[src/rtl/rzfpga_pkg.sv]
// rzfpga_pkg: shared word width and default I/O register addresses for rzfpga_io.
package rzfpga_pkg;
  localparam int WORD_W = 16;
  localparam logic [14:0] DEF_KBD_ADDR = 15'h6000;
  localparam logic [14:0] DEF_LED_ADDR = 15'h6001;
  localparam logic [14:0] DEF_EVT_ADDR = 15'h6002;
endpackage

[src/rtl/rzfpga_debounce.sv]
// rzfpga_debounce: one key channel -- 2-flop synchronizer, stability counter, debounced stable bit.
module rzfpga_debounce #(
  parameter int DEBOUNCE_CYCLES = 500000
) (
  input  logic clk50,
  input  logic reset_n,
  input  logic key_n,
  output logic stable,
  output logic press
);
  localparam int CW = $clog2(DEBOUNCE_CYCLES + 1);
  logic [1:0] sync_q, sync_d;
  logic [CW-1:0] cnt_q, cnt_d;
  logic stable_q, stable_d;
  logic key_sync, done;
  always_comb begin
    sync_d   = {sync_q[0], key_n};
    key_sync = ~sync_q[1];
    done     = cnt_q == CW'(DEBOUNCE_CYCLES - 1);
    cnt_d    = (key_sync == stable_q || done) ? '0 : cnt_q + 1'b1;
    stable_d = (key_sync != stable_q && done) ? key_sync : stable_q;
    press    = done && key_sync && !stable_q;
  end
  // synchronizer clears to the released level so reset never looks like a press
  always_ff @(posedge clk50 or negedge reset_n) begin
    if (!reset_n) begin
      sync_q   <= 2'b11;
      cnt_q    <= '0;
      stable_q <= 1'b0;
    end else begin
      sync_q   <= sync_d;
      cnt_q    <= cnt_d;
      stable_q <= stable_d;
    end
  end
  assign stable = stable_q;
endmodule

[src/rtl/rzfpga_io.sv]
// rzfpga_io: Hack memory-mapped keyboard/LED block with debounced keys; RZFPGA_IO_EVENT_EN adds a W1C key-event register.
module rzfpga_io
  import rzfpga_pkg::*;
#(
  parameter int          NUM_KEYS        = 4,
  parameter int          NUM_LEDS        = 4,
  parameter int          DEBOUNCE_CYCLES = 500000,
  parameter logic [14:0] KBD_ADDR        = DEF_KBD_ADDR,
  parameter logic [14:0] LED_ADDR        = DEF_LED_ADDR,
  parameter logic [14:0] EVT_ADDR        = DEF_EVT_ADDR
) (
  input  logic                clk50,
  input  logic                reset_n,
  input  logic [NUM_KEYS-1:0] key_n,
  input  logic [14:0]         data_address_bus,
  input  logic [WORD_W-1:0]   data_out_bus,
  input  logic                write_enable,
  output logic [WORD_W-1:0]   io_rdata,
  output logic                io_hit,
  output logic [NUM_LEDS-1:0] led
);
  if (NUM_KEYS < 1 || NUM_KEYS > 15) begin : g_bad_keys
    $error("rzfpga_io: NUM_KEYS must be 1..15");
  end
  if (NUM_LEDS < 1 || NUM_LEDS > 16) begin : g_bad_leds
    $error("rzfpga_io: NUM_LEDS must be 1..16");
  end
  if (DEBOUNCE_CYCLES < 1) begin : g_bad_db
    $error("rzfpga_io: DEBOUNCE_CYCLES must be >= 1");
  end

  logic [NUM_KEYS-1:0] stable, press;
  logic [NUM_LEDS-1:0] led_q, led_d;
  logic [WORD_W-1:0]   kbd, evt_val;
  logic                evt_hit, unused_in;

  for (genvar k = 0; k < NUM_KEYS; k++) begin : g_key
    rzfpga_debounce #(.DEBOUNCE_CYCLES(DEBOUNCE_CYCLES)) u_db (
      .clk50  (clk50),
      .reset_n(reset_n),
      .key_n  (key_n[k]),
      .stable (stable[k]),
      .press  (press[k])
    );
  end

  // scanning downward leaves the lowest pressed index in kbd
  always_comb begin
    kbd = '0;
    for (int i = NUM_KEYS - 1; i >= 0; i--) kbd = stable[i] ? WORD_W'(i + 1) : kbd;
  end

  always_comb led_d = (write_enable && data_address_bus == LED_ADDR) ? data_out_bus[NUM_LEDS-1:0] : led_q;

  always_ff @(posedge clk50 or negedge reset_n) begin
    if (!reset_n) led_q <= '0;
    else led_q <= led_d;
  end

`ifdef RZFPGA_IO_EVENT_EN
  logic [NUM_KEYS-1:0] evt_q, evt_d;
  // press is ORed in last so a coincident set beats the clear
  always_comb begin
    evt_hit = data_address_bus == EVT_ADDR;
    evt_val = evt_hit ? WORD_W'(evt_q) : '0;
    evt_d   = (evt_q & ~({NUM_KEYS{write_enable && evt_hit}} & data_out_bus[NUM_KEYS-1:0])) | press;
  end
  always_ff @(posedge clk50 or negedge reset_n) begin
    if (!reset_n) evt_q <= '0;
    else evt_q <= evt_d;
  end
`else
  assign evt_hit = 1'b0;
  assign evt_val = '0;
`endif

  assign unused_in = ^{press, data_out_bus};
  assign led       = led_q;

  always_comb begin
    io_hit   = data_address_bus == KBD_ADDR || data_address_bus == LED_ADDR || evt_hit;
    io_rdata = data_address_bus == KBD_ADDR ? kbd :
               data_address_bus == LED_ADDR ? WORD_W'(led_q) : evt_val;
  end
endmodule
[config.mk]
export PLATFORM = ihp-sg13g2
export DESIGN_NAME = rzfpga_io
export DESIGN_NICKNAME = d
export VERILOG_FILES = /design/src/rtl/rzfpga_pkg.sv /design/src/rtl/rzfpga_debounce.sv /design/src/rtl/rzfpga_io.sv
export SDC_FILE = /design/constraint.sdc
export NUM_CORES = 1
export LEC_CHECK = 0
export BUFFER_PORTS_ARGS = -buffer_cell sg13g2_buf_2
export CAP_MARGIN = 20
export CORE_MARGIN = 25
export CORE_UTILIZATION = 55
export DETAILED_ROUTE_END_ITERATION = 10
export PLACE_DENSITY = 0.78
export SLEW_MARGIN = 20
export SYNTH_ARGS = -nofsm -noshare
export SYNTH_HDL_FRONTEND = slang
export SYNTH_SLANG_ARGS = --single-unit
[constraint.sdc]
create_clock -name clk50 -period 1.6 [get_ports clk50]
set_input_delay 0.32 -clock clk50 [delete_from_list [all_inputs] [get_ports clk50]]
set_output_delay 0.32 -clock clk50 [all_outputs]
set_load 0.02 [all_outputs]
-- Yosys cells after proc, flatten, opt, wreduce, memory -nomap -nowiden
Cells that the tools add are included.
- bits in registers: 92
- output and inout bits: 21
- input port bits: 38
- logic and storage cells: 55
- bitwise gates (word level): 4
- equality and inequality tests: 14
- muxes and demuxes: 10
- add/sub/neg operators: 4
- reductions and logical operators: 10
- operators by type and width (operator ; number):
    19-bit by 1-bit adder with 19-bit output, second input constant ; 4
    19-bit == test, second input constant ; 4
    19-bit two-way mux ; 4
    15-bit == test, second input constant ; 2
    3-bit two-way mux ; 4
    4-bit two-way mux ; 2
    1-bit logical AND ; 5
    1-bit logical OR ; 5
    1-bit == test ; 4
    1-bit inequality test ; 4
    1-bit inverter ; 4

-- Depth between registers and ports, before layout
Gate-level depths: netlist of the first run.
- word-level depth: 5
- gate-level depth with buffers: 8
- depth with buffers taken out: 4

-- By module
Synthesis of the first run repeated with hierarchy kept, for this count alone.
- cells, all modules: 469
- area total of the unflattened synthesis: 8562.1 µm²
- modules (own cells, without submodules) (module ; cells an instance ; seq. area each (µm²) ; instances ; area each (µm²)):
    rzfpga_debounce ; 106 ; 1077.8 ; 4 ; 1990.4
    rzfpga_io ; 45 ; 196.0 ; 1 ; 600.5

-- Worst setup path before layout of the first run
No wires, ideal clock.
- path kind: input-to-output
- start: in data_address_bus[6]
- end: out io_rdata[0]
- buffers on the path: 0
- data required time: 1.280 ns
- slack: 0.284 ns
- data arrival time: 0.996 ns
- stages: 4
- cells stage by stage: or2_1 nor4_1 nand2_1 a221oi_1
- longest elaborated chain between the ends: 3
- elaborated cells on any way between the ends: 4
- those cells by class: eq/ne (2); mux (2)
- RTL lines (item ; RTL line ; RTL):
    start: declaration ; rzfpga_io.sv:15 ; input logic [14:0] data_address_bus,
    15-bit == test ; rzfpga_io.sv:83 ; data_address_bus == LED_ADDR ? WORD_W'(led_q) : evt_val;
    4-bit two-way mux ; rzfpga_io.sv:83 ;
    4-bit two-way mux (*) ; rzfpga_io.sv:82 ; io_rdata = data_address_bus == KBD_ADDR ? kbd :
    end: declaration ; rzfpga_io.sv:18 ; output logic [WORD_W-1:0] io_rdata,
Every way passes the cells marked *; elsewhere a longest branch is shown, timed or not.

-- Worst setup path after layout of the first run
Ends and elaborated chain as after synthesis.

==> implementation parameters, run 1 <==
Parameter                              Value

Final layout
  Area grow syn2layout ... 4.67%
  Finished Cell Area ... 0.00932 mm2
  Count of filler cells inserted in the layout ... 812
  Fraction of layout instances using a drive strength above 1 ... 0.127
  Number of nets in the layout ... 573
  Ant diodes ... 0

Setup path
  Slowest cell delay on critical path ... 240 ps
  Kind of critical path ... in2out
  R2R setup slack ... 220 ps
  End of the worst register-to-register path ... g_key[2].u_db.cnt_q[2]
  Data arrival time of the critical path ... 1200 ps
  Crit path top cell by count ... sg13g2_buf_2
  Peak fanout along the critical path ... 4
  Standard cell with the maximum stage delay on the critical path ... sg13g2_nor4_1
  Kind of end point of the critical path ... output port
  Launch point of the worst path ... data_address_bus[6]
  End point of the critical path ... io_rdata[0]
  Worst-path cell chain ... buf_2, or2_1, nor4_1, nand2_1, a221oi_1, buf_2
  Worst r2r src ... g_key[2].u_db.cnt_q[0]
  Kind of start point of the critical path ... primary input
  Worst Reg-to-Reg Cells ... 6
  Critical Path RT ... 1280 ps

Place
  Placement Cell Area ... 0.00890 mm2
  RD Place Congestion ... 0.491
  Half-perimeter wire length after detailed placement ... 10.5 mm
  Worst setup slack before clock tree synthesis ... 97.1 ps
  Count of port buffers added during placement ... 34

Synthesis
  Distinct cell type count after synthesis ... 36
  Yosys warning count ... 1
  Most frequent cells after synthesis ... 92 x sg13g2_dfrbpq_1, 34 x sg13g2_nor3_1, 28 x sg13g2_buf_1
  Biggest area contributors in the synthesized netlist ... sg13g2_dfrbpq_1 51%, sg13g2_xor2_1 4.2%, sg13g2_xnor2_1 4.1%, sg13g2_nor3_1 3.5%, sg13g2_or3_1 3.0%
  Number of standard cells after synthesis ... 488
  Cell with the most instances after synthesis ... sg13g2_dfrbpq_1
  Register bit count reported by yosys ... 92
  Cell taking the most area after synthesis ... sg13g2_dfrbpq_1
  Cell Area, Synth ... 0.00890 mm2
  Post-synthesis average cell area ... 18.2 um2
  Sequential element share of the synthesized area ... 0.506
  Share of Yosys cell area claimed by the top area cell type ... 0.506
  Most common flop cell mapped by yosys ... sg13g2_dfrbpq_1

Timing
  Max-fanout violation count ... 1
  Minimum setup slack in the final design ... 76.6 ps
  Maximum clock frequency ... 656 MHz
  Slew margin rel. ... 0.862
  Hold Slack ... 90.7 ps
  Setup-failing EPs final ... 0
  Sum of negative setup slack ... 0 ps
  Largest clock skew in the final design ... 4.37 ps
  Final critical delay including setup and external delays ... 1520 ps
  Final max-slew violation count ... 0
  Pin slew with the least headroom to its limit ... 347 ps
  Ratio of final minimum period to clock period ... 0.952
  RSZ-0062 raised after global routing ... no
  Final-report hold violation count ... 0

Die
  Area of the die ... 0.0314 mm2
  Well Taps ... 0
  Area of the core region ... 0.0158 mm2
  Floorplan die height ... 177 um
  Effective utilization at floorplan ... 0.563
  Number of rows in the core area ... 33
  Boundary pin count ... 59
  Overall die width ... 177 um

Route
  Number of iterations in the first detailed-routing pass ... 4
  Post-detailed-route wirelength per cell ... 25.8 um
  Wire length after detailed routing ... 13.8 mm
  Average vias per placed instance ... 6.66
  Initial detailed-routing violation count ... 253
  Post-route antenna net violation count ... 0
  Vias after detailed routing ... 3579
  Post-route DRC violation count ... 0

Global route
  Global-route wire length before repair ... 22.7 mm
  Number of antenna violations at the first check in global routing ... 0
  Grt ovf ... 0
  Largest net degree at the start of global routing ... 17
  Total track usage ... 0.0618
  Number of global-route vias before repair ... 3590

Clock network
  TritonCTS clock tree ... done
  Post-CTS repair timing setup buffer count ... 0
  Count of cells resized by post-cts repair ... 0
  Clock input transition at the sequential cells of the worst setup and hold paths ... 30 ps
  TritonCTS Buffers ... 17
  H-tree levels ... 4
  Number of clock sinks seen by CTS ... 92
  Clock root buffer ... sg13g2_buf_4
  Latest clock arrival within the worst-skew pair ... 330 ps
  Maximum buffer depth of the clock tree ... 2
  Count of hold-fix buffers inserted at cts ... 0

Power
  Largest voltage drop on the vdd net ... 4.80 mV
  Power density over the cells ... 493 mW/mm2
  Static power due to leakage ... 451 nW
  Total Power Consumption ... 4.60 mW

Run status
  Violated checks ... max-fanout violations
  Outcome ... complete, but fails checks

Run
  Max-cap violation count ... 0

Worst hold path
  Worst hold path class ... in2reg
  Number of stages on the worst hold path ... 2
routing by layer:
metal   up-vias  wire length [um]  global-route usage
Metal5        -                34                   0
Metal4        5               472            0.000286
Metal3       78              5440              0.0880
Metal2     1627              7900               0.168
Metal1     1869                 -                   -
where the power goes:
group	switching, mW	total [mW]	internal, mW
registers	0.0224	3.16	3.14
clock network	0.553	1.31	0.761
logic	0.0791	0.123	0.0437
total	0.654	4.60	3.94
critical path, delay by kind of cell:
| kind | cells | cell delay (ps) |
|---|---|---|
| buffers and inverters | 2 | 210 |
| AO/OA/AOI/OAI | 1 | 140 |
| AND/OR/NAND/NOR | 3 | 540 |
cell type report:
cell class	instances	area, um2	area share
clock inverters	4	21.8	0.00234
flip-flops and latches	92	4510	0.484
clock buffers	17	392	0.0421
tie cells	12	87.1	0.00935
repair buffers	75	610	0.0654
multi-input cells	321	3610	0.388
inverters	16	87.1	0.00935
worst min-delay path by stage:
stage | startpoint | endpoint | slack, ps
finish | key_n[3] | g_key[3].u_db.sync_q[0] | 90
floorplan | g_key[0].u_db.sync_q[0] | g_key[0].u_db.sync_q[1] | 180
global placement | g_key[2].u_db.sync_q[0] | g_key[2].u_db.sync_q[1] | 190
CTS | key_n[3] | g_key[3].u_db.sync_q[0] | 80
detailed placement | g_key[2].u_db.sync_q[0] | g_key[2].u_db.sync_q[1] | 180
global route | key_n[3] | g_key[3].u_db.sync_q[0] | 60
state kept, by name (all words and copies together), names as in the netlist:
name,flops
g_key.u_db.cnt_q,76
g_key.u_db.stable,4
g_key.u_db.sync_q,8
led,4
cells by family (layout without fill, tap and decap cells):
| logic type | count (synthesis) | count (layout) | synth area share |
|---|---|---|---|
| simple gates | 213 | 213 | 0.246 |
| flops | 92 | 92 | 0.506 |
| buf+inv | 74 | 112 | 0.0870 |
| xor+xnor | 51 | 51 | 0.0832 |
| compound gates | 49 | 49 | 0.0601 |
| mux | 8 | 8 | 0.0165 |
| other cells | 1 | 12 | 0.000815 |
layout by cell type (no fill, tap or decap), types with 2 or more instances in the layout:
| cell | netlist | layout |
|---|---|---|
| sg13g2_inv_1 | 16 | 20 |
| sg13g2_buf_1 | 28 | 39 |
| sg13g2_nand2_1 | 19 | 19 |
| sg13g2_and2_1 | 7 | 7 |
| sg13g2_nand4_1 | 24 | 24 |
| sg13g2_nand3_1 | 26 | 26 |
| sg13g2_nor3_2 | 7 | 7 |
| sg13g2_xnor2_1 | 25 | 25 |
| sg13g2_and3_1 | 3 | 3 |
| sg13g2_buf_2 | 10 | 36 |
| sg13g2_a221oi_1 | 16 | 16 |
| sg13g2_o21ai_1 | 23 | 23 |
| sg13g2_mux2_1 | 7 | 7 |
| sg13g2_or4_1 | 5 | 5 |
| sg13g2_a21oi_1 | 9 | 9 |
| sg13g2_nand2b_1 | 12 | 12 |
| sg13g2_dfrbpq_1 | 92 | 92 |
| sg13g2_nor4_2 | 4 | 4 |
| sg13g2_or2_1 | 3 | 3 |
| sg13g2_or3_1 | 21 | 21 |
| sg13g2_nor4_1 | 12 | 12 |
| sg13g2_nand3b_1 | 2 | 2 |
| sg13g2_and4_1 | 7 | 7 |
| sg13g2_nor3_1 | 34 | 34 |
| sg13g2_xor2_1 | 26 | 26 |
| sg13g2_nor2_1 | 23 | 23 |
| sg13g2_buf_8 | 8 | 16 |
| sg13g2_tielo | 1 | 12 |
per-stage QoR:
stage,util,cells
after floorplan,-,499
after global placement,0.563,516
after detailed placement,0.563,516
after CTS,0.589,537
after global routing,0.589,537
final,0.589,537
Note: power is estimated with default switching activity, not from simulation.
==> run 2, diff against run 1 <==
--- a/config.mk
+++ b/config.mk
@@ -7,6 +7,7 @@
 export LEC_CHECK = 0
 export BUFFER_PORTS_ARGS = -buffer_cell sg13g2_buf_2
 export CAP_MARGIN = 20
+export CORE_ASPECT_RATIO = 1.2
 export CORE_MARGIN = 25
 export CORE_UTILIZATION = 55
 export DETAILED_ROUTE_END_ITERATION = 10
==> run 2 against run 1 <==
Compared with the run above: the flow still finishes with violations (max-fanout violations); maximum frequency is 0.27% lower; register-to-register slack better by 20 ps; utilization is 0.59 points higher; count of clock-buffer cells in the layout stayed put; design area is 0.58% higher; non-clock buffer count is 7 higher; sequential share of layout area is 0.28 points lower; combinational power hardly changed; first-iteration DRC count is 14% lower; highest routed layer is now Metal4.
==> implementation parameters, run 2 (same netlist as run 1, synthesis figures left out) <==
Parameter                              Value

Run status
  Outcome ... complete, but fails checks
  Violated checks ... max-fanout violations

Die
  Boundary pin count ... 59
  Overall die width ... 166 um
  Area of the core region ... 0.0157 mm2
  Floorplan die height ... 189 um
  Effective utilization at floorplan ... 0.565
  Well Taps ... 0
  Number of rows in the core area ... 36
  Area of the die ... 0.0315 mm2

Setup path
  Kind of end point of the critical path ... output port
  Data arrival time of the critical path ... 1210 ps
  Critical Path RT ... 1280 ps
  Worst-path cell chain ... buf_2, or4_1, nor3_1, nand2_1, buf_1, a21oi_1, buf_2
  Kind of critical path ... in2out
  Peak fanout along the critical path ... 3
  R2R setup slack ... 240 ps
  Crit path top cell by count ... sg13g2_buf_2
  Kind of start point of the critical path ... primary input
  Slowest cell delay on critical path ... 200 ps
  Standard cell with the maximum stage delay on the critical path ... sg13g2_or4_1

Route
  Wire length after detailed routing ... 13.3 mm
  Post-detailed-route wirelength per cell ... 24.5 um
  Post-route antenna net violation count ... 0
  Number of iterations in the first detailed-routing pass ... 4
  Post-route DRC violation count ... 0
  Vias after detailed routing ... 3572
  Average vias per placed instance ... 6.57
  Initial detailed-routing violation count ... 218

Power
  Logic gate share of total power ... 0.027
  Largest voltage drop on the vdd net ... 7.37 mV
  Psw ... 0.653 mW
  Total Power Consumption ... 4.60 mW
  Static power due to leakage ... 447 nW
  Internal power consumption ... 3.94 mW
  Fraction of power spent switching nets ... 0.142
  Power density over the cells ... 490 mW/mm2
  Sequential Power Share ... 0.688
  Proportion of power drawn by the clock network ... 0.286

Timing
  Maximum clock frequency ... 655 MHz
  Hold Slack ... 89.8 ps
  Final-report hold violation count ... 0
  RSZ-0062 raised after global routing ... no
  Minimum setup slack in the final design ... 72.5 ps
  Final critical delay including setup and external delays ... 1530 ps
  Slew margin rel. ... 0.860
  Sum of negative setup slack ... 0 ps
  Final max-slew violation count ... 0
  Setup-failing EPs final ... 0
  Ratio of final minimum period to clock period ... 0.955
  Largest clock skew in the final design ... 5.62 ps
  Pin slew with the least headroom to its limit ... 351 ps
  Max-fanout violation count ... 1

Global route
  Global routing Metal2 resource utilization ... 0.146
  Largest net degree at the start of global routing ... 17
  Number of global-route vias before repair ... 3655
  Grt ovf ... 0
  Total track usage ... 0.0593
  Metal4 usage ... 0
  Global-route wire length before repair ... 22.4 mm
  Number of antenna violations at the first check in global routing ... 0
  Grt Metal3 use ... 0.0964
  Layer with the highest usage after global routing ... Metal2

Clock network
  Post-CTS repair timing setup buffer count ... 0
  Count of hold-fix buffers inserted at cts ... 0
  Latest clock arrival within the worst-skew pair ... 330 ps
  Count of cells resized by post-cts repair ... 0
  Number of clock sinks seen by CTS ... 92
  Maximum buffer depth of the clock tree ... 2
  Clock root buffer ... sg13g2_buf_4
  TritonCTS clock tree ... done
  Clock input transition at the sequential cells of the worst setup and hold paths ... 30 ps
  H-tree levels ... 4
  TritonCTS Buffers ... 17

Final layout
  Leading cell type in the layout, fill and taps excluded ... sg13g2_dfrbpq_1
  Ant diodes ... 0
  Area grow syn2layout ... 5.28%
  Number of nets in the layout ... 580
  Post-Route Utilization ... 0.595
  Regs by FF count ... g_key.u_db.cnt_q x76, g_key.u_db.sync_q x8
  Flip-flop count of the largest register after layout ... 76
  Most used cells in the layout excluding fill and tap cells ... 92 x sg13g2_dfrbpq_1, 44 x sg13g2_buf_1, 38 x sg13g2_buf_2
  Fraction of layout instances using a drive strength above 1 ... 0.129
  Register with the highest flop count ... g_key.u_db.cnt_q
  Count of filler cells inserted in the layout ... 795

Place
  Half-perimeter wire length after detailed placement ... 10.2 mm
  Count of port buffers added during placement ... 34
  RD Place Congestion ... 0.576
  Worst setup slack before clock tree synthesis ... 77.6 ps

Worst hold path
  Worst hold path class ... in2reg

Run
  Max-cap violation count ... 0
## run 2: cell count changes in the layout (fill, tap and decap cells not counted)
cell          delta
sg13g2_buf_2     +2
sg13g2_buf_1     +5
## run 2: stage by stage
| step | area [um2] | std cells |
|---|---|---|
| 2_1_floorplan | 8980 | 499 |
| 3_3_place_gp | 8960 | 523 |
| 3_5_place_dp | 8960 | 523 |
| 4_1_cts | 9370 | 544 |
| 5_1_grt | 9370 | 544 |
| 6_report | 9370 | 544 |
## run 2: worst max-delay path: cells and delay by family
family / cells / cell delay [ps]
simple gates: 3 / 460
buf+inv: 3 / 330
compound gates: 1 / 100
## run 2: worst paths after layout
kind,start,to,cells past startpoint
worst min register to register,g_key[3].u_db.sync_q[0],g_key[3].u_db.sync_q[1],0
min in group asynchronous,reset_n,g_key[0].u_db.sync_q[1],1
worst min-delay path,key_n[3],g_key[3].u_db.sync_q[0],2
worst max-delay path,data_address_bus[11],io_rdata[1],7
max in group asynchronous,reset_n,g_key[0].u_db.cnt_q[9],3
worst max register to register,g_key[2].u_db.cnt_q[0],g_key[2].u_db.cnt_q[12],5
## run 2: layout make-up
type / instances / area (um2) / share of cell area
flip-flops and latches: 92 / 4510 / 0.481
multi-input cells: 321 / 3610 / 0.385
repair buffers: 82 / 664 / 0.0709
clock buffers: 17 / 392 / 0.0418
inverters: 16 / 87.1 / 0.00929
tie cells: 12 / 87.1 / 0.00929
clock inverters: 4 / 21.8 / 0.00232
## run 2: per-layer routing
layer   up-vias  share of wire  routed length [um]
Metal1     1873              -                   -
Metal2     1646           0.51                6810
Metal3       53           0.47                6270
Metal4        0          0.019                 256
Metal5        -              0                   0
## run 2: power by group through the flow
stage / clock (mW) / combinational, mW / sequential (mW)
3_3_place_gp: 0 / 0.117 / 3.19
5_1_grt: 1.43 / 0.138 / 3.16
3_5_place_dp: 0 / 0.122 / 3.19
2_1_floorplan: 0 / 0.0745 / 3.18
4_1_cts: 1.34 / 0.123 / 3.16
6_report: 1.31 / 0.123 / 3.16
==> run 3, diff against run 2 <==
--- a/config.mk
+++ b/config.mk
@@ -9,7 +9,7 @@
 export CAP_MARGIN = 20
 export CORE_ASPECT_RATIO = 1.2
 export CORE_MARGIN = 25
-export CORE_UTILIZATION = 55
+export CORE_UTILIZATION = 53
 export DETAILED_ROUTE_END_ITERATION = 10
 export PLACE_DENSITY = 0.78
 export SLEW_MARGIN = 20
==> constraint.sdc (replaced) <==
create_clock -name clk50 -period 1.4 [get_ports clk50]
set_input_delay 0.28 -clock clk50 [delete_from_list [all_inputs] [get_ports clk50]]
set_output_delay 0.28 -clock clk50 [all_outputs]
set_load 0.02 [all_outputs]
==> run 3 against run 2 <==
Compared with the run above: the flow still finishes with violations (max-fanout violations); clock power rose by 90%; via count grew 2.3%; hold slack hardly changed; count of clock-buffer cells in the layout stayed put; register-to-register slack got worse by 120 ps; global-route usage increased by 0.11 points; combinational power rose by 17%; design area grew 4.6%; critical endpoint is now io_rdata[3].
==> implementation parameters, run 3 (same netlist as run 1, synthesis figures left out) <==
Parameter                              Value

Run status
  Outcome ... complete, but fails checks
  Violated checks ... max-fanout violations

Route
  Initial detailed-routing violation count ... 256
  Average vias per placed instance ... 6.68
  Post-route antenna net violation count ... 0
  Wire length after detailed routing ... 13.8 mm
  Number of iterations in the first detailed-routing pass ... 4
  Post-detailed-route wirelength per cell ... 25.3 um
  Post-route DRC violation count ... 0
  Vias after detailed routing ... 3654

Final layout
  Register with the highest flop count ... g_key.u_db.cnt_q
  Most used cells in the layout excluding fill and tap cells ... 92 x sg13g2_dfrbpq_1, 44 x sg13g2_buf_2, 40 x sg13g2_buf_1
  Leading cell type in the layout, fill and taps excluded ... sg13g2_dfrbpq_1
  Post-Route Utilization ... 0.596
  Regs by FF count ... g_key.u_db.cnt_q x76, g_key.u_db.sync_q x8
  Fraction of layout instances using a drive strength above 1 ... 0.146
  Number of standard cells in the layout, taps in and fillers out ... 547
  Area grow syn2layout ... 10.1%
  Flip-flop count of the largest register after layout ... 76
  Number of nets in the layout ... 583
  Finished Cell Area ... 0.00980 mm2
  Count of filler cells inserted in the layout ... 810
  Ant diodes ... 0

Timing
  Max-fanout violation count ... 1
  Hold Slack ... 89.6 ps
  Pin slew with the least headroom to its limit ... 281 ps
  Final critical delay including setup and external delays ... 1360 ps
  Final-report hold violation count ... 0
  Ratio of final minimum period to clock period ... 0.968
  Maximum clock frequency ... 738 MHz
  Setup-failing EPs final ... 0
  Largest clock skew in the final design ... 4.21 ps
  Slew margin rel. ... 0.888
  Sum of negative setup slack ... 0 ps
  Final max-slew violation count ... 0
  Minimum setup slack in the final design ... 44.2 ps

Clock network
  Clock input transition at the sequential cells of the worst setup and hold paths ... 30 ps
  Clock root buffer ... sg13g2_buf_8
  TritonCTS clock tree ... done
  Count of hold-fix buffers inserted at cts ... 0
  TritonCTS Buffers ... 17
  H-tree levels ... 4
  Latest clock arrival within the worst-skew pair ... 290 ps
  Number of clock sinks seen by CTS ... 92
  Maximum buffer depth of the clock tree ... 2

Die
  Area of the core region ... 0.0164 mm2
  Well Taps ... 0
  Overall die width ... 168 um
  Floorplan die height ... 192 um
  Number of rows in the core area ... 37
  Effective utilization at floorplan ... 0.541
  Area of the die ... 0.0323 mm2
  Boundary pin count ... 59

Setup path
  Kind of critical path ... in2out
  Critical Path RT ... 1120 ps
  Peak fanout along the critical path ... 2
  Kind of end point of the critical path ... output port
  Worst Reg-to-Reg Cells ... 5
  Cell family contributing the most delay on the critical path ... simple AND/OR/NAND/NOR gates
  Crit path top cell by count ... sg13g2_buf_2
  Worst r2r src ... g_key[2].u_db.cnt_q[0]
  Standard cell with the maximum stage delay on the critical path ... sg13g2_or4_1
  Slowest cell delay on critical path ... 260 ps
  R2R setup slack ... 120 ps
  End of the worst register-to-register path ... g_key[2].u_db.cnt_q[13]
  Kind of start point of the critical path ... primary input
  Data arrival time of the critical path ... 1080 ps
  Worst-path cell chain ... buf_2, or4_1, nor3_2, buf_2, and4_1, buf_2
  Critical path buffers and inverters ... 3

Power
  Total Power Consumption ... 6.25 mW
  Static power due to leakage ... 479 nW
  Largest voltage drop on the vdd net ... 4.86 mV
  Power density over the cells ... 638 mW/mm2

Worst hold path
  Number of stages on the worst hold path ... 2
  Worst hold path class ... in2reg
  Hold path startpoint ... key_n[0]
  Terminating pin of the worst hold path ... g_key[0].u_db.sync_q[0]

Place
  RD Place Congestion ... 0.559
  Worst setup slack before clock tree synthesis ... 7.72 ps
  Count of port buffers added during placement ... 34
  Half-perimeter wire length after detailed placement ... 10.3 mm
  Number of placed instances, taps included ... 525
  Placement Cell Area ... 0.00900 mm2

Global route
  Number of global-route vias before repair ... 3707
  Grt ovf ... 0
  Number of antenna violations at the first check in global routing ... 0
  Global-route wire length before repair ... 22.8 mm
  Total track usage ... 0.0603
  Largest net degree at the start of global routing ... 17

Run
  Max-cap violation count ... 0
-- run 3: worst max path at each step --
stage | to | from | depth (start not counted)
2_1_floorplan | io_rdata[0] | data_address_bus[6] | 4
3_3_place_gp | io_rdata[2] | data_address_bus[11] | 7
3_5_place_dp | led[2] | data_address_bus[11] | 7
4_1_cts | io_rdata[2] | data_address_bus[11] | 7
5_1_grt | io_rdata[3] | data_address_bus[3] | 6
6_report | io_rdata[3] | data_address_bus[3] | 6
-- run 3: where the power goes --
part           internal (mW)  switching (mW)
Sequential              3.59          0.0270
Combinational         0.0525          0.0911
Clock                   1.72           0.773
Total                   5.36           0.891
-- run 3: what timing repair did --
| item | in CTS | in global routing |
|---|---|---|
| endpoints found under the setup margin | 0 | 5 |
| gates resized for setup | 0 | 4 |
| setup buffers | 0 | 1 |
-- run 3: area by class of cell --
class,instances,area [um2],share of cell area
clock buffers,17,749,0.0765
clock inverters,4,21.8,0.00222
inverters,16,87.1,0.00889
multi-input cells,321,3630,0.371
flip-flops and latches,92,4510,0.460
tie cells,12,87.1,0.00889
repair buffers,85,713,0.0728
-- run 3: layer usage --
layer	wire [um]	global-route usage
Metal2	7330	0.156
Metal5	49	0
Metal4	326	0
Metal3	6130	0.0931
